<file path="config.mk">
export PLATFORM = ihp-sg13g2
export DESIGN_NAME = im_port_arbiter_flat
export DESIGN_NICKNAME = d
export VERILOG_FILES = /design/src/rtl/im_port_arbiter_if.sv /design/src/rtl/im_port_arbiter.sv /design/src/flat_wrapper.sv
export SDC_FILE = /design/constraint.sdc
export NUM_CORES = 1
export LEC_CHECK = 0
export BUFFER_PORTS_ARGS = -buffer_cell sg13g2_buf_2
export CORE_MARGIN = 22
export CORE_UTILIZATION = 26
export CTS_CLUSTER_SIZE = 6
export DETAILED_ROUTE_END_ITERATION = 6
export HOLD_SLACK_MARGIN = 0.1
export PLACE_DENSITY = 0.78
export SYNTH_ARGS = -nofsm -noshare
export SYNTH_HDL_FRONTEND = slang
export SYNTH_SLANG_ARGS = --single-unit
</file>
<file path="constraint.sdc">
create_clock -name clk -period 1.1 [get_ports clk]
set_input_delay 0.22 -clock clk [delete_from_list [all_inputs] [get_ports clk]]
set_output_delay 0.22 -clock clk [all_outputs]
set_load 0.01 [all_outputs]
</file>
<file path="src/rtl/im_port_arbiter_if.sv">
// Shared bus bundle between the instruction-memory port arbiter, its two
// requesters (fetch, loader) and the single-ported instruction RAM.
interface im_port_arbiter_if #(
  parameter int IDX_W = 11
);
  // Fetch side
  logic             f_req;
  logic [31:0]      f_addr;
  logic             f_gnt;
  logic             f_rvalid;
  logic [31:0]      f_rdata;
  logic             f_fault;
  // Loader side
  logic             l_req;
  logic             l_we;
  logic [31:0]      l_addr;
  logic [31:0]      l_wdata;
  logic             l_lock;
  logic             l_gnt;
  logic             l_rvalid;
  logic [31:0]      l_rdata;
  logic             l_fault;
  // RAM side
  logic             mem_en;
  logic             mem_we;
  logic [IDX_W-1:0] mem_idx;
  logic [31:0]      mem_wdata;
  logic [31:0]      mem_rdata;

  // Arbiter view
  modport slave (
    input  f_req, f_addr, l_req, l_we, l_addr, l_wdata, l_lock, mem_rdata,
    output f_gnt, f_rvalid, f_rdata, f_fault,
    output l_gnt, l_rvalid, l_rdata, l_fault,
    output mem_en, mem_we, mem_idx, mem_wdata
  );

  // Requester / RAM-model view
  modport master (
    output f_req, f_addr, l_req, l_we, l_addr, l_wdata, l_lock, mem_rdata,
    input  f_gnt, f_rvalid, f_rdata, f_fault,
    input  l_gnt, l_rvalid, l_rdata, l_fault,
    input  mem_en, mem_we, mem_idx, mem_wdata
  );
endinterface

</file>
<file path="src/rtl/im_port_arbiter.sv">
// Shares one synchronous single-ported instruction RAM between the fetch
// stage and the program loader: byte-address to word-index translation,
// range/alignment fault detection, fixed-priority arbitration with a loader
// starvation override, and one-cycle response sequencing.
module im_port_arbiter #(
  parameter logic [31:0] BASE_ADDR    = 32'h00003000,
  parameter int          IDX_W        = 11,
  parameter int          STARVE_LIMIT = 4
) (
  input logic              clk,
  input logic              reset_n,
  im_port_arbiter_if.slave bus
);
  localparam int          SW         = $clog2(STARVE_LIMIT + 1);
  localparam logic [SW-1:0] STARVE_MAX = SW'(STARVE_LIMIT);
  // Size of the code segment in bytes; offsets at or above this fault.
  localparam logic [31:0] SPAN       = 32'd1 << (IDX_W + 2);
  localparam logic [1:0]  OWN_NONE   = 2'd0;
  localparam logic [1:0]  OWN_FETCH  = 2'd1;
  localparam logic [1:0]  OWN_LOAD   = 2'd2;

  logic [31:0]   f_off, l_off;
  logic          f_bad, l_bad;
  logic          starve_hit;
  logic          f_gnt_c, l_gnt_c;
  logic [SW-1:0] starve_d, starve_q;
  logic [1:0]    owner_d, owner_q;
  logic          fault_d, fault_q;
  logic          write_d, write_q;
  logic          f_own, l_own;

  // Offsets are modular, so addresses below the base wrap high and fault.
  always_comb begin
    f_off = bus.f_addr - BASE_ADDR;
    l_off = bus.l_addr - BASE_ADDR;
    f_bad = (bus.f_addr[1:0] != 2'b00) || (f_off >= SPAN);
    l_bad = (bus.l_addr[1:0] != 2'b00) || (l_off >= SPAN);
  end

  // Grant decision; gated by reset so outputs are quiet while reset is held.
  always_comb begin
    starve_hit = (starve_q == STARVE_MAX);
    l_gnt_c    = reset_n && bus.l_req && (bus.l_lock || !bus.f_req || starve_hit);
    f_gnt_c    = reset_n && bus.f_req && !bus.l_lock && !(bus.l_req && starve_hit);
  end

  // Saturating count of consecutive cycles the loader asked and was denied.
  always_comb begin
    starve_d = '0;
    if (bus.l_req && !l_gnt_c) begin
      starve_d = starve_hit ? starve_q : starve_q + 1'b1;
    end
  end

  // RAM drive: only a granted, non-faulting access touches the RAM.
  always_comb begin
    bus.mem_en    = 1'b0;
    bus.mem_we    = 1'b0;
    bus.mem_idx   = '0;
    bus.mem_wdata = '0;
    if (f_gnt_c && !f_bad) begin
      bus.mem_en    = 1'b1;
      bus.mem_idx   = f_off[IDX_W+1:2];
      bus.mem_wdata = bus.l_wdata;
    end else if (l_gnt_c && !l_bad) begin
      bus.mem_en    = 1'b1;
      bus.mem_we    = bus.l_we;
      bus.mem_idx   = l_off[IDX_W+1:2];
      bus.mem_wdata = bus.l_wdata;
    end
  end

  // Next response-register contents: who owns next cycle's response and how.
  always_comb begin
    owner_d = OWN_NONE;
    if (f_gnt_c) begin
      owner_d = OWN_FETCH;
    end else if (l_gnt_c) begin
      owner_d = OWN_LOAD;
    end
    fault_d = (f_gnt_c && f_bad) || (l_gnt_c && l_bad);
    write_d = l_gnt_c && bus.l_we;
  end

  // Response and starvation state; reset drops any in-flight response.
  always_ff @(posedge clk or negedge reset_n) begin
    if (!reset_n) begin
      owner_q  <= OWN_NONE;
      fault_q  <= 1'b0;
      write_q  <= 1'b0;
      starve_q <= '0;
    end else begin
      owner_q  <= owner_d;
      fault_q  <= fault_d;
      write_q  <= write_d;
      starve_q <= starve_d;
    end
  end

  // Response steering; read data passes only for non-faulting reads.
  always_comb begin
    f_own        = (owner_q == OWN_FETCH);
    l_own        = (owner_q == OWN_LOAD);
    bus.f_gnt    = f_gnt_c;
    bus.l_gnt    = l_gnt_c;
    bus.f_rvalid = f_own;
    bus.l_rvalid = l_own;
    bus.f_fault  = f_own && fault_q;
    bus.l_fault  = l_own && fault_q;
    bus.f_rdata  = (f_own && !fault_q && !write_q) ? bus.mem_rdata : 32'h0;
    bus.l_rdata  = (l_own && !fault_q && !write_q) ? bus.mem_rdata : 32'h0;
  end
endmodule

</file>
<file path="src/flat_wrapper.sv">
// flat-port wrapper written by rule: the top's interface ports become plain ports
module im_port_arbiter_flat 
#(
  parameter logic [31:0] BASE_ADDR    = 32'h00003000,
  parameter int          IDX_W        = 11,
  parameter int          STARVE_LIMIT = 4
)
  (clk, reset_n, bus_f_req, bus_f_addr, bus_l_req, bus_l_we, bus_l_addr, bus_l_wdata, bus_l_lock, bus_mem_rdata, bus_f_gnt, bus_f_rvalid, bus_f_rdata, bus_f_fault, bus_l_gnt, bus_l_rvalid, bus_l_rdata, bus_l_fault, bus_mem_en, bus_mem_we, bus_mem_idx, bus_mem_wdata);
  im_port_arbiter_if #(.IDX_W(IDX_W)) bus_i ();
  input logic clk;
  input logic reset_n;
  input wire logic [$bits(bus_i.f_req)-1:0] bus_f_req;
  input wire logic [$bits(bus_i.f_addr)-1:0] bus_f_addr;
  input wire logic [$bits(bus_i.l_req)-1:0] bus_l_req;
  input wire logic [$bits(bus_i.l_we)-1:0] bus_l_we;
  input wire logic [$bits(bus_i.l_addr)-1:0] bus_l_addr;
  input wire logic [$bits(bus_i.l_wdata)-1:0] bus_l_wdata;
  input wire logic [$bits(bus_i.l_lock)-1:0] bus_l_lock;
  input wire logic [$bits(bus_i.mem_rdata)-1:0] bus_mem_rdata;
  output wire logic [$bits(bus_i.f_gnt)-1:0] bus_f_gnt;
  output wire logic [$bits(bus_i.f_rvalid)-1:0] bus_f_rvalid;
  output wire logic [$bits(bus_i.f_rdata)-1:0] bus_f_rdata;
  output wire logic [$bits(bus_i.f_fault)-1:0] bus_f_fault;
  output wire logic [$bits(bus_i.l_gnt)-1:0] bus_l_gnt;
  output wire logic [$bits(bus_i.l_rvalid)-1:0] bus_l_rvalid;
  output wire logic [$bits(bus_i.l_rdata)-1:0] bus_l_rdata;
  output wire logic [$bits(bus_i.l_fault)-1:0] bus_l_fault;
  output wire logic [$bits(bus_i.mem_en)-1:0] bus_mem_en;
  output wire logic [$bits(bus_i.mem_we)-1:0] bus_mem_we;
  output wire logic [$bits(bus_i.mem_idx)-1:0] bus_mem_idx;
  output wire logic [$bits(bus_i.mem_wdata)-1:0] bus_mem_wdata;
  assign bus_i.f_req = bus_f_req;
  assign bus_i.f_addr = bus_f_addr;
  assign bus_i.l_req = bus_l_req;
  assign bus_i.l_we = bus_l_we;
  assign bus_i.l_addr = bus_l_addr;
  assign bus_i.l_wdata = bus_l_wdata;
  assign bus_i.l_lock = bus_l_lock;
  assign bus_i.mem_rdata = bus_mem_rdata;
  assign bus_f_gnt = bus_i.f_gnt;
  assign bus_f_rvalid = bus_i.f_rvalid;
  assign bus_f_rdata = bus_i.f_rdata;
  assign bus_f_fault = bus_i.f_fault;
  assign bus_l_gnt = bus_i.l_gnt;
  assign bus_l_rvalid = bus_i.l_rvalid;
  assign bus_l_rdata = bus_i.l_rdata;
  assign bus_l_fault = bus_i.l_fault;
  assign bus_mem_en = bus_i.mem_en;
  assign bus_mem_we = bus_i.mem_we;
  assign bus_mem_idx = bus_i.mem_idx;
  assign bus_mem_wdata = bus_i.mem_wdata;
  im_port_arbiter #(.BASE_ADDR(BASE_ADDR), .IDX_W(IDX_W), .STARVE_LIMIT(STARVE_LIMIT)) u_core (.clk(clk), .reset_n(reset_n), .bus(bus_i));
endmodule
</file>
# ---- After elaboration in Yosys (flattened, before gate mapping)
# Cells that the tools add are included.
# Widths: inputs -> output; s select.
dict set report word_totals {
  in_bits 134
  word_cells 60
  output_inout_bits 115
  register_bits 7
}
dict set report classes {
  addsub 3
  muxes 14
  n_reduce_logical 33
  order_cmp 2
  eq_ne 4
}
# operator count
set op_table {}
lappend op_table {{$mux 32} 4}
lappend op_table {{$ge 32x14->1 const B} 2}
lappend op_table {{$sub 32x14->32 const B} 2}
lappend op_table {{$mux 11} 2}
lappend op_table {{$logic_and 1x1->1} 18}
lappend op_table {{$logic_not 1->1} 8}
lappend op_table {{$mux 3} 2}
lappend op_table {{$logic_or 1x1->1} 5}
lappend op_table {{$mux 1} 4}
lappend op_table {{$mux 2} 2}
lappend op_table {{$reduce_bool 2->1} 2}
lappend op_table {{$add 3x1->3 const B} 1}
lappend op_table {{$eq 3x3->1 const B} 1}
lappend op_table {{$eq 2x1->1 const B} 1}
lappend op_table {{$eq 2x2->1 const B} 1}
lappend op_table {{$ne 2x2->1 const B} 1}

# ---- Depth between registers and ports, before layout
# Gate-level depths: netlist of the first run.
dict set report logic_depth {
  word_depth 7
  mapped_depth 6
  depth_no_buf 5
}

# ---- Least setup slack after synthesis of the first run
# Ideal clock, no wire load.
dict set report synth_path {
  path_type {input to output}
  startpoint {input bus_l_addr[18]}
  endpoint {output bus_mem_idx[0]}
  required_ns 0.880
  path_stages 6
  arrival_time_ns 0.946
  path_buffers 1
  path_slack_ns -0.066
  cell_sequence {nor4_1 -> nand3_1 -> nor3_2 -> nand2_1 -> buf_2 -> o21ai_1}
}
dict set report synth_via {
  elab_chain_cells 7
}
# element line_no
set synth_lines {}
lappend synth_lines {{start, declared} flat_wrapper.sv:16} ;# input wire logic [$bits(bus_i.l_addr)-1:0] bus_l_addr;
lappend synth_lines {{$sub 32x14->32} im_port_arbiter.sv:35} ;# l_off = bus.l_addr - BASE_ADDR;
lappend synth_lines {{$ge 32x14->1} im_port_arbiter.sv:37} ;# l_bad = (bus.l_addr[1:0] != 2'b00) || (l_off >= SPAN);
lappend synth_lines {{$logic_or 1x1->1} im_port_arbiter.sv:37}
lappend synth_lines {{$logic_not 1->1} im_port_arbiter.sv:65} ;# end else if (l_gnt_c && !l_bad) begin
lappend synth_lines {{$logic_and 1x1->1} im_port_arbiter.sv:65}
lappend synth_lines {{$mux 11} im_port_arbiter.sv:65}
lappend synth_lines {{$mux 11} im_port_arbiter.sv:61} ;# if (f_gnt_c && !f_bad) begin
lappend synth_lines {{end, declared} flat_wrapper.sv:30} ;# output wire logic [$bits(bus_i.mem_idx)-1:0] bus_mem_idx;
# No other way between the ends.

# ---- Final worst setup path of the first run
dict set report layout_path {
  startpoint {register u_core.starve_q[2]}
  endpoint {output bus_mem_idx[6]}
}
dict set report layout_via {
  elab_chain_cells 6
  elab_cells_between_ends 10
  classes_between {eq/ne: 1; mux: 2; reduce/logical: 7}
}
# element line_no
set layout_lines {}
lappend layout_lines {{start, declared} im_port_arbiter.sv:26} ;# logic [SW-1:0] starve_d, starve_q;
lappend layout_lines {{start signal, assigned} im_port_arbiter.sv:96} ;# starve_q <= starve_d;
lappend layout_lines {{$eq 3x3->1 (*)} im_port_arbiter.sv:42} ;# starve_hit = (starve_q == STARVE_MAX);
lappend layout_lines {{$logic_or 1x1->1 or $logic_and 1x1->1 (tied branches)} {im_port_arbiter.sv:43, im_port_arbiter.sv:44}}
lappend layout_lines {{$logic_and 1x1->1 or $logic_not 1->1 (tied branches)} {im_port_arbiter.sv:43, im_port_arbiter.sv:44}}
lappend layout_lines {{$logic_and 1x1->1 (on tied branches)} {im_port_arbiter.sv:65, im_port_arbiter.sv:44}}
lappend layout_lines {{$mux 11 or $logic_and 1x1->1 (tied branches)} {im_port_arbiter.sv:65, im_port_arbiter.sv:61}}
lappend layout_lines {{$mux 11 (*)} im_port_arbiter.sv:61}
# Every way passes the cells marked *; elsewhere a longest branch is shown, timed or not.

==> PnR_summary.wiki, run 1 <==
{| class="wikitable"
! Metric !! Value
|-
| Wire length on Metal3 || 8055 um
|-
| Routed wirelength normalized by instance count || 27.85 um
|-
| Power Internal || 0.0007401 W
|-
| Final layout net count || 639
|-
| Setup repair after global routing missed its margin || yes
|-
| VDD IR max || 0.7176 mV
|-
| Largest net degree at the start of global routing || 9
|-
| Pins over their fanout limit || 0
|-
| Switching power as a share of total power || 23.43%
|-
| Slew of the pin with the lowest slew margin || 198.6 ps
|-
| Flops & latches, synth || 7
|-
| Total Die Area || 17960 sq um
|-
| Cell types occupying the most area after synthesis || sg13g2_and2_1, sg13g2_nor2b_1, sg13g2_dfrbpq_1, sg13g2_nand2_1, sg13g2_o21ai_1
|-
| Hold violation total from the final report || 0
|-
| Most frequent cells after synthesis || sg13g2_and2_1, sg13g2_nor2b_1, sg13g2_nand2_1
|-
| Share of layout cells above drive strength 1 || 61.90%
|-
| Power share of the clock group || 16.6%
|-
| Cell with the most instances after synthesis || sg13g2_and2_1
|-
| Area of all placed cells without fillers || 5215 sq um
|-
| Kind of launch point of the worst setup path || flip-flop
|-
| Grt total ovfl || 0
|-
| Total number of vias || 2231
|-
| Placement row count || 23
|-
| Height of the chip || 134.0 um
|-
| Area growth from synthesis to layout || 147.5%
|-
| Final HPWL DP || 12620 um
|-
| Worst path setup slack after routing || -323.1 ps
|-
| Initial standard-cell utilization of the core || 26.99%
|-
| Distinct cell type count after synthesis || 23
|-
| DR DRC count || 0
|-
| Gpl congestion || 0.6684
|-
| Seq/Total Area, Yosys || 16.28%
|-
| Achievable Freq || 702.7 MHz
|-
| CP endpoint kind || output port
|-
| Outcome || finished with violations
|-
| Sink Count || 7
|-
| Final setup violation count || 111
|-
| CTS tree || done
|-
| Average footprint of a synthesized cell || 10.38 sq um
|-
| Signal arrival time at the worst endpoint || 1200 ps
|-
| TAP cells || 0
|-
| Wire length of the first global-routing pass || 18740 um
|-
| DP Worst Slack || -384.5 ps
|-
| Synthesized netlist net count || 337
|-
| Number of placed cells counting well taps || 482
|-
| Number of antenna violations at the first check in global routing || 0
|-
| Metal2 wire length || 5927 um
|-
| Initial detailed-routing violation count || 77
|-
| Area share of the largest cell type after synthesis || 30.58%
|-
| Power share of the sequential group || 37.8%
|-
| Mean number of vias per cell || 4.427
|-
| Violated checks || negative setup slack
|-
| Detailed-routing iteration count for the pre-antenna-repair pass || 4
|-
| Data required time at the worst endpoint || 880 ps
|-
| Total I/O pin count || 249
|-
| Primary FF master, synth || sg13g2_dfrbpq_1
|-
| Leakage || 214.5 nW
|-
| Aggregate routed wire length || 14030 um
|-
| Layout Utilization || 66.82%
|-
| Metal4 Wirelength || 51 um
|-
| Core Box Area || 7804 sq um
|-
| Slew HR || 92.08%
|-
| Clock Skews || 2.965 ps
|-
| Logic depth of the worst register-to-register path || 9
|-
| Post-Synthesis Cells || 203
|-
| Count of maximum capacitance violations || 0
|-
| Clock slew seen by the registers of the worst setup and hold paths || 30 ps
|-
| Instance count along the most critical hold path || 3
|-
| Antenna-violating nets left || 0
|-
| Crit Path Max Fanout || 3
|-
| Final Slew Violations || 0
|-
| Level count of the clock H-tree || 1
|-
| Net Switching || 0.0002265 W
|-
| Buffer type at the clock tree root || sg13g2_buf_4
|-
| Ys Warns || 1
|-
| Worst hold-check path type || input pin to flip-flop
|-
| Max clock buf depth || 2
|-
| Diode insertion count for antenna repair || 0
|-
| Final cell count without fillers || 504
|-
| Final critical delay including setup and external delays || 1423 ps
|-
| Dominant cell type by area after synthesis || sg13g2_and2_1
|-
| Skew-Pair Late Insertion Delay || 160 ps
|-
| Via count of the first global-routing pass || 2317
|-
| Placement-stage cell area || 4688 sq um
|-
| Mapped Area || 2107 sq um
|-
| Die W || 134.0 um
|-
| Overall fraction of global-route tracks in use || 10.03%
|-
| Power Density || 185.4 nW/um^2
|-
| Final clock period utilization by the worst path || 129.4%
|-
| Clock buffers created by TritonCTS || 3
|-
| Critical path class || flip-flop to output port
|-
| I/O Buffers || 248
|-
| Gate power share || 45.6%
|}
## power groups by stage
stage,Combinational [W],Sequential (W),Clock [W]
5_1_grt,0.000468,0.000366,0.000176
2_1_floorplan,0.000117,0.000367,0
3_3_place_gp,0.000367,0.000366,0
6_report,0.000441,0.000365,0.000161
4_1_cts,0.000426,0.000365,0.000161
3_5_place_dp,0.000376,0.000366,0
## per-layer routing
metal	global-route usage [%]	part of all wire, %	vias to the layer above
Metal5	0	0	-
Metal4	0	0.36	0
Metal3	19.26	57	18
Metal2	20.93	42	967
Metal1	-	-	1246
## worst max-delay path, stage by stage (launching register included)
cell             delay (ps)
sg13g2_dfrbpq_1         180
sg13g2_nor2b_2           90
sg13g2_a21o_1           140
sg13g2_nor4_2           190
sg13g2_buf_2            150
sg13g2_buf_2             90
sg13g2_nand2_2           40
sg13g2_o21ai_1           40
sg13g2_buf_2            110
## cell families after synthesis
family | share of synthesized area (%)
buf+inv | 9.044
xor+xnor | 1.378
compound gates | 8.005
flops | 16.28
simple gates | 65.29
## registers in the layout (all words and copies together), names as in the netlist
signal	flops
u_core.starve_q	3
u_core.write_q	1
u_core.owner_q	2
u_core.fault_q	1
## through the flow
step | TNS [ps] | hold WS (ps) | total power [W]
after floorplan | -1510 | 289.0 | 0.0004836
after global placement | -11590 | 376.2 | 0.0007327
after detailed placement | -13870 | 387.9 | 0.0007421
after CTS | -16020 | 285.8 | 0.0009520
after global routing | -24610 | 299.5 | 0.001010
final | -16080 | 293.6 | 0.0009668
## cells in the final DEF (no fill, tap or decap), drive strengths merged
cell	synthesis	final
buf	13	313
and2	71	71
nor2b	39	39
nand2	15	15
inv	13	14
o21ai	12	12
nor4	10	10
dfrbpq	7	7
nor2	6	6
nor3	4	4
nand2b	3	3
a22oi	3	3
nand3	2	2
nand3b	1	1
a21o	1	1
a21oi	1	1
xnor2	1	1
xor2	1	1
## path summary, 6_finish.rpt
check	from	end	slack (ps)
max	u_core.starve_q[2]	bus_mem_idx[6]	-320
min	bus_l_we	u_core.write_q	290
max reg2reg	u_core.starve_q[2]	u_core.fault_q	80
min reg2reg	u_core.starve_q[0]	u_core.starve_q[0]	360
max in group asynchronous	reset_n	u_core.write_q	520
min in group asynchronous	reset_n	u_core.starve_q[2]	550
## layout make-up
class	instances	area [sq um]
multi-input combinational	170	1725
fill	426	2589
clock inverter	1	5.443
timing repair buffer	310	3019
clock buffer	3	43.55
inverter	13	76.20
sequential	7	344.7
## repair_timing
item                                    CTS  global route
setup buffers                            22             6
pin swaps                                49             1
endpoints found under the hold margin     0             0
endpoints found under the setup margin  104           114
gates resized for setup                  46            16
hold buffers                              0             0
No activity file was read; power rests on OpenSTA's default activity.
==> run 2: changes to the inputs <==
- CORE_ASPECT_RATIO: default -> 1.5
- RECOVER_POWER: default -> 25
==> run 2 against run 1 <==
Net effect: the flow still finishes with violations (negative setup slack); die area up 0.91%; critical path depth unchanged; clock skew down 1.1 ps; total power up 2.2%; sequential cell count unchanged; utilization up 3.5 points; clock power down 3%; non-clock buffer count up 7; first-iteration DRC count up 74%; design area up 4.2%; routed wire length up 0.46%.
==> PnR_summary.wiki, run 2 (synthesis results as in run 1) <==
{| class="wikitable"
! Metric !! Value
|-
| CP endpoint kind || output port (unchanged)
|-
| Number of flip-flops under the largest register name || 3 (unchanged)
|-
| Antenna-violating nets left || 0 (unchanged)
|-
| Share of layout cells above drive strength 1 || 63.21% (was 61.90%)
|-
| Clock slew seen by the registers of the worst setup and hold paths || 30 ps (about the same)
|-
| Final setup violation count || 99 (was 111)
|-
| Area growth from synthesis to layout || 158.0% (was 147.5%)
|-
| Violated checks || negative setup slack (unchanged)
|-
| Max clock buf depth || 2 (unchanged)
|-
| Crit Path Max Fanout || 7 (was 3)
|-
| Die W || 117.5 um (was 134.0 um)
|-
| Slew of the pin with the lowest slew margin || 204.8 ps (was 198.6 ps)
|-
| Hold violation total from the final report || 0 (unchanged)
|-
| Leakage || 210.0 nW (was 214.5 nW)
|-
| I/O Buffers || 248 (unchanged)
|-
| # hold bufs at CTS || 0 (unchanged)
|-
| Total I/O pin count || 249 (unchanged)
|-
| Commonest non-fill, non-tap cells in the layout || sg13g2_buf_2, sg13g2_and2_1, sg13g2_buf_1 (was sg13g2_buf_2, sg13g2_and2_1, sg13g2_nor2b_1)
|-
| Final layout net count || 646 (was 639)
|-
| Grt total ovfl || 0 (unchanged)
|-
| Wire length of the first global-routing pass || 18490 um (was 18740 um)
|-
| Gpl congestion || 0.6720 (was 0.6684)
|-
| TAP cells || 0 (unchanged)
|-
| Skew-Pair Late Insertion Delay || 160 ps (about the same)
|-
| Kind of launch point of the worst setup path || input pin (was flip-flop)
|-
| Power Density || 181.8 nW/um^2 (was 185.4 nW/um^2)
|-
| Initial standard-cell utilization of the core || 27.28% (was 26.99%)
|-
| Overall fraction of global-route tracks in use || 9.701% (was 10.03%)
|-
| Data required time at the worst endpoint || 880 ps (about the same)
|-
| Pins over their fanout limit || 0 (unchanged)
|-
| Clock Skews || 1.822 ps (was 2.965 ps)
|-
| Aggregate routed wire length || 14100 um (was 14030 um)
|-
| Level count of the clock H-tree || 1 (unchanged)
|-
| Achievable Freq || 658.6 MHz (was 702.7 MHz)
|-
| Worst hold-check path type || input pin to flip-flop (unchanged)
|-
| Critical path class || input pin to output port (was flip-flop to output port)
|-
| Slew HR || 91.83% (was 92.08%)
|-
| CTS tree || done (unchanged)
|-
| Total Die Area || 18120 sq um (was 17960 sq um)
|-
| VDD IR max || 2.810 mV (was 0.7176 mV)
|-
| Via count of the first global-routing pass || 2341 (was 2317)
|-
| Clock buffers created by TritonCTS || 3 (unchanged)
|-
| Initial detailed-routing violation count || 134 (was 77)
|-
| Final clock period utilization by the worst path || 138.0% (was 129.4%)
|-
| Total number of vias || 2358 (was 2231)
|-
| Detailed-routing iteration count for the pre-antenna-repair pass || 4 (unchanged)
|-
| DR DRC count || 0 (unchanged)
|-
| Biggest registers after layout || u_core.starve_q x3, u_core.owner_q x2 (unchanged)
|-
| Placement row count || 28 (was 23)
|-
| Diode insertion count for antenna repair || 0 (unchanged)
|-
| Routed wirelength normalized by instance count || 27.59 um (was 27.85 um)
|-
| Core Box Area || 7722 sq um (was 7804 sq um)
|-
| Worst path setup slack after routing || -418.3 ps (was -323.1 ps)
|-
| Count of maximum capacitance violations || 0 (unchanged)
|-
| Signal arrival time at the worst endpoint || 1300 ps (was 1200 ps)
|-
| Mean number of vias per cell || 4.614 (was 4.427)
|-
| Reg with most FFs || u_core.starve_q (unchanged)
|-
| Final Slew Violations || 0 (unchanged)
|-
| Leading cell type in the layout, fill and taps excluded || sg13g2_buf_2 (unchanged)
|-
| Sink Count || 7 (unchanged)
|-
| Final critical delay including setup and external delays || 1518 ps (was 1423 ps)
|-
| Final HPWL DP || 12200 um (was 12620 um)
|-
| Height of the chip || 154.2 um (was 134.0 um)
|-
| Overall power consumption || 0.0009877 W (was 0.0009668 W)
|-
| Largest net degree at the start of global routing || 9 (unchanged)
|-
| Number of antenna violations at the first check in global routing || 0 (unchanged)
|-
| Hold Slack || 299.6 ps (was 293.6 ps)
|-
| Outcome || finished with violations (unchanged)
|-
| Buffer type at the clock tree root || sg13g2_buf_4 (unchanged)
|-
| Setup repair after global routing missed its margin || yes (unchanged)
|}
[run 2: worst paths after layout]
check	start	endpoint	slack, ps	cells past startpoint
max in group asynchronous	reset_n	u_core.write_q	530	3
worst min register to register	u_core.starve_q[1]	u_core.starve_q[0]	400	3
worst max-delay path	bus_f_addr[18]	bus_mem_wdata[29]	-420	8
worst max register to register	u_core.starve_q[0]	u_core.starve_q[2]	-240	15
min in group asynchronous	reset_n	u_core.starve_q[0]	550	3
worst min-delay path	bus_l_req	u_core.starve_q[1]	300	4
[run 2: timing repair]
| action | 4_1_cts | 5_1_grt |
|---|---|---|
| setup endpoints to repair | 108 | 111 |
| gates resized for setup | 40 | 35 |
| pin swaps | 51 | 20 |
| setup buffers | 22 | 13 |
[run 2: area by class of cell]
type	instances	area (sq um)
Timing Repair Buffer	317	3195
Fill cell	356	2288
Multi-Input combinational cell	170	1765
Sequential cell	7	346.6
Inverter	13	78.02
Clock buffer	3	43.55
Clock inverter	1	5.443
[run 2: metrics by stage]
| step | worst slack (ps) | instances | area [sq um] | utilization [%] | TNS [ps] |
|---|---|---|---|---|---|
| 6_report | -418.3 | 511 | 5434 | 70.37 | -17950 |
| 5_1_grt | -537.0 | 511 | 5434 | 70.37 | -25380 |
| 4_1_cts | -325.8 | 503 | 5149 | 66.68 | -13620 |
| 3_5_place_dp | -363.3 | 478 | 4719 | 61.11 | -12470 |
| 3_3_place_gp | -341.2 | 478 | 4719 | 61.11 | -11750 |
| 2_1_floorplan | -40.25 | 203 | 2215 | - | -1510 |
[run 2: worst max-delay path, cell delays in order]
cell	delay, ps
sg13g2_buf_2	60
sg13g2_nor4_2	160
sg13g2_nand3_1	190
sg13g2_nor4_2	170
sg13g2_a21oi_2	150
sg13g2_buf_4	140
sg13g2_nor2b_1	80
sg13g2_buf_2	120
[run 2: report_power, final]
part	switching, W	internal [W]
logic	0.000165	0.000302
registers	0.00000470	0.000361
clock network	0.0000540	0.000102
total	0.000223	0.000764
[run 2: per-layer routing]
layer   global-route usage, %  wire length [um]  vias up
Metal5                      0                 0        -
Metal4                 0.1583               511        0
Metal3                  17.59              7308       58
Metal2                  21.45              6279     1042
Metal1                      -                 -     1258
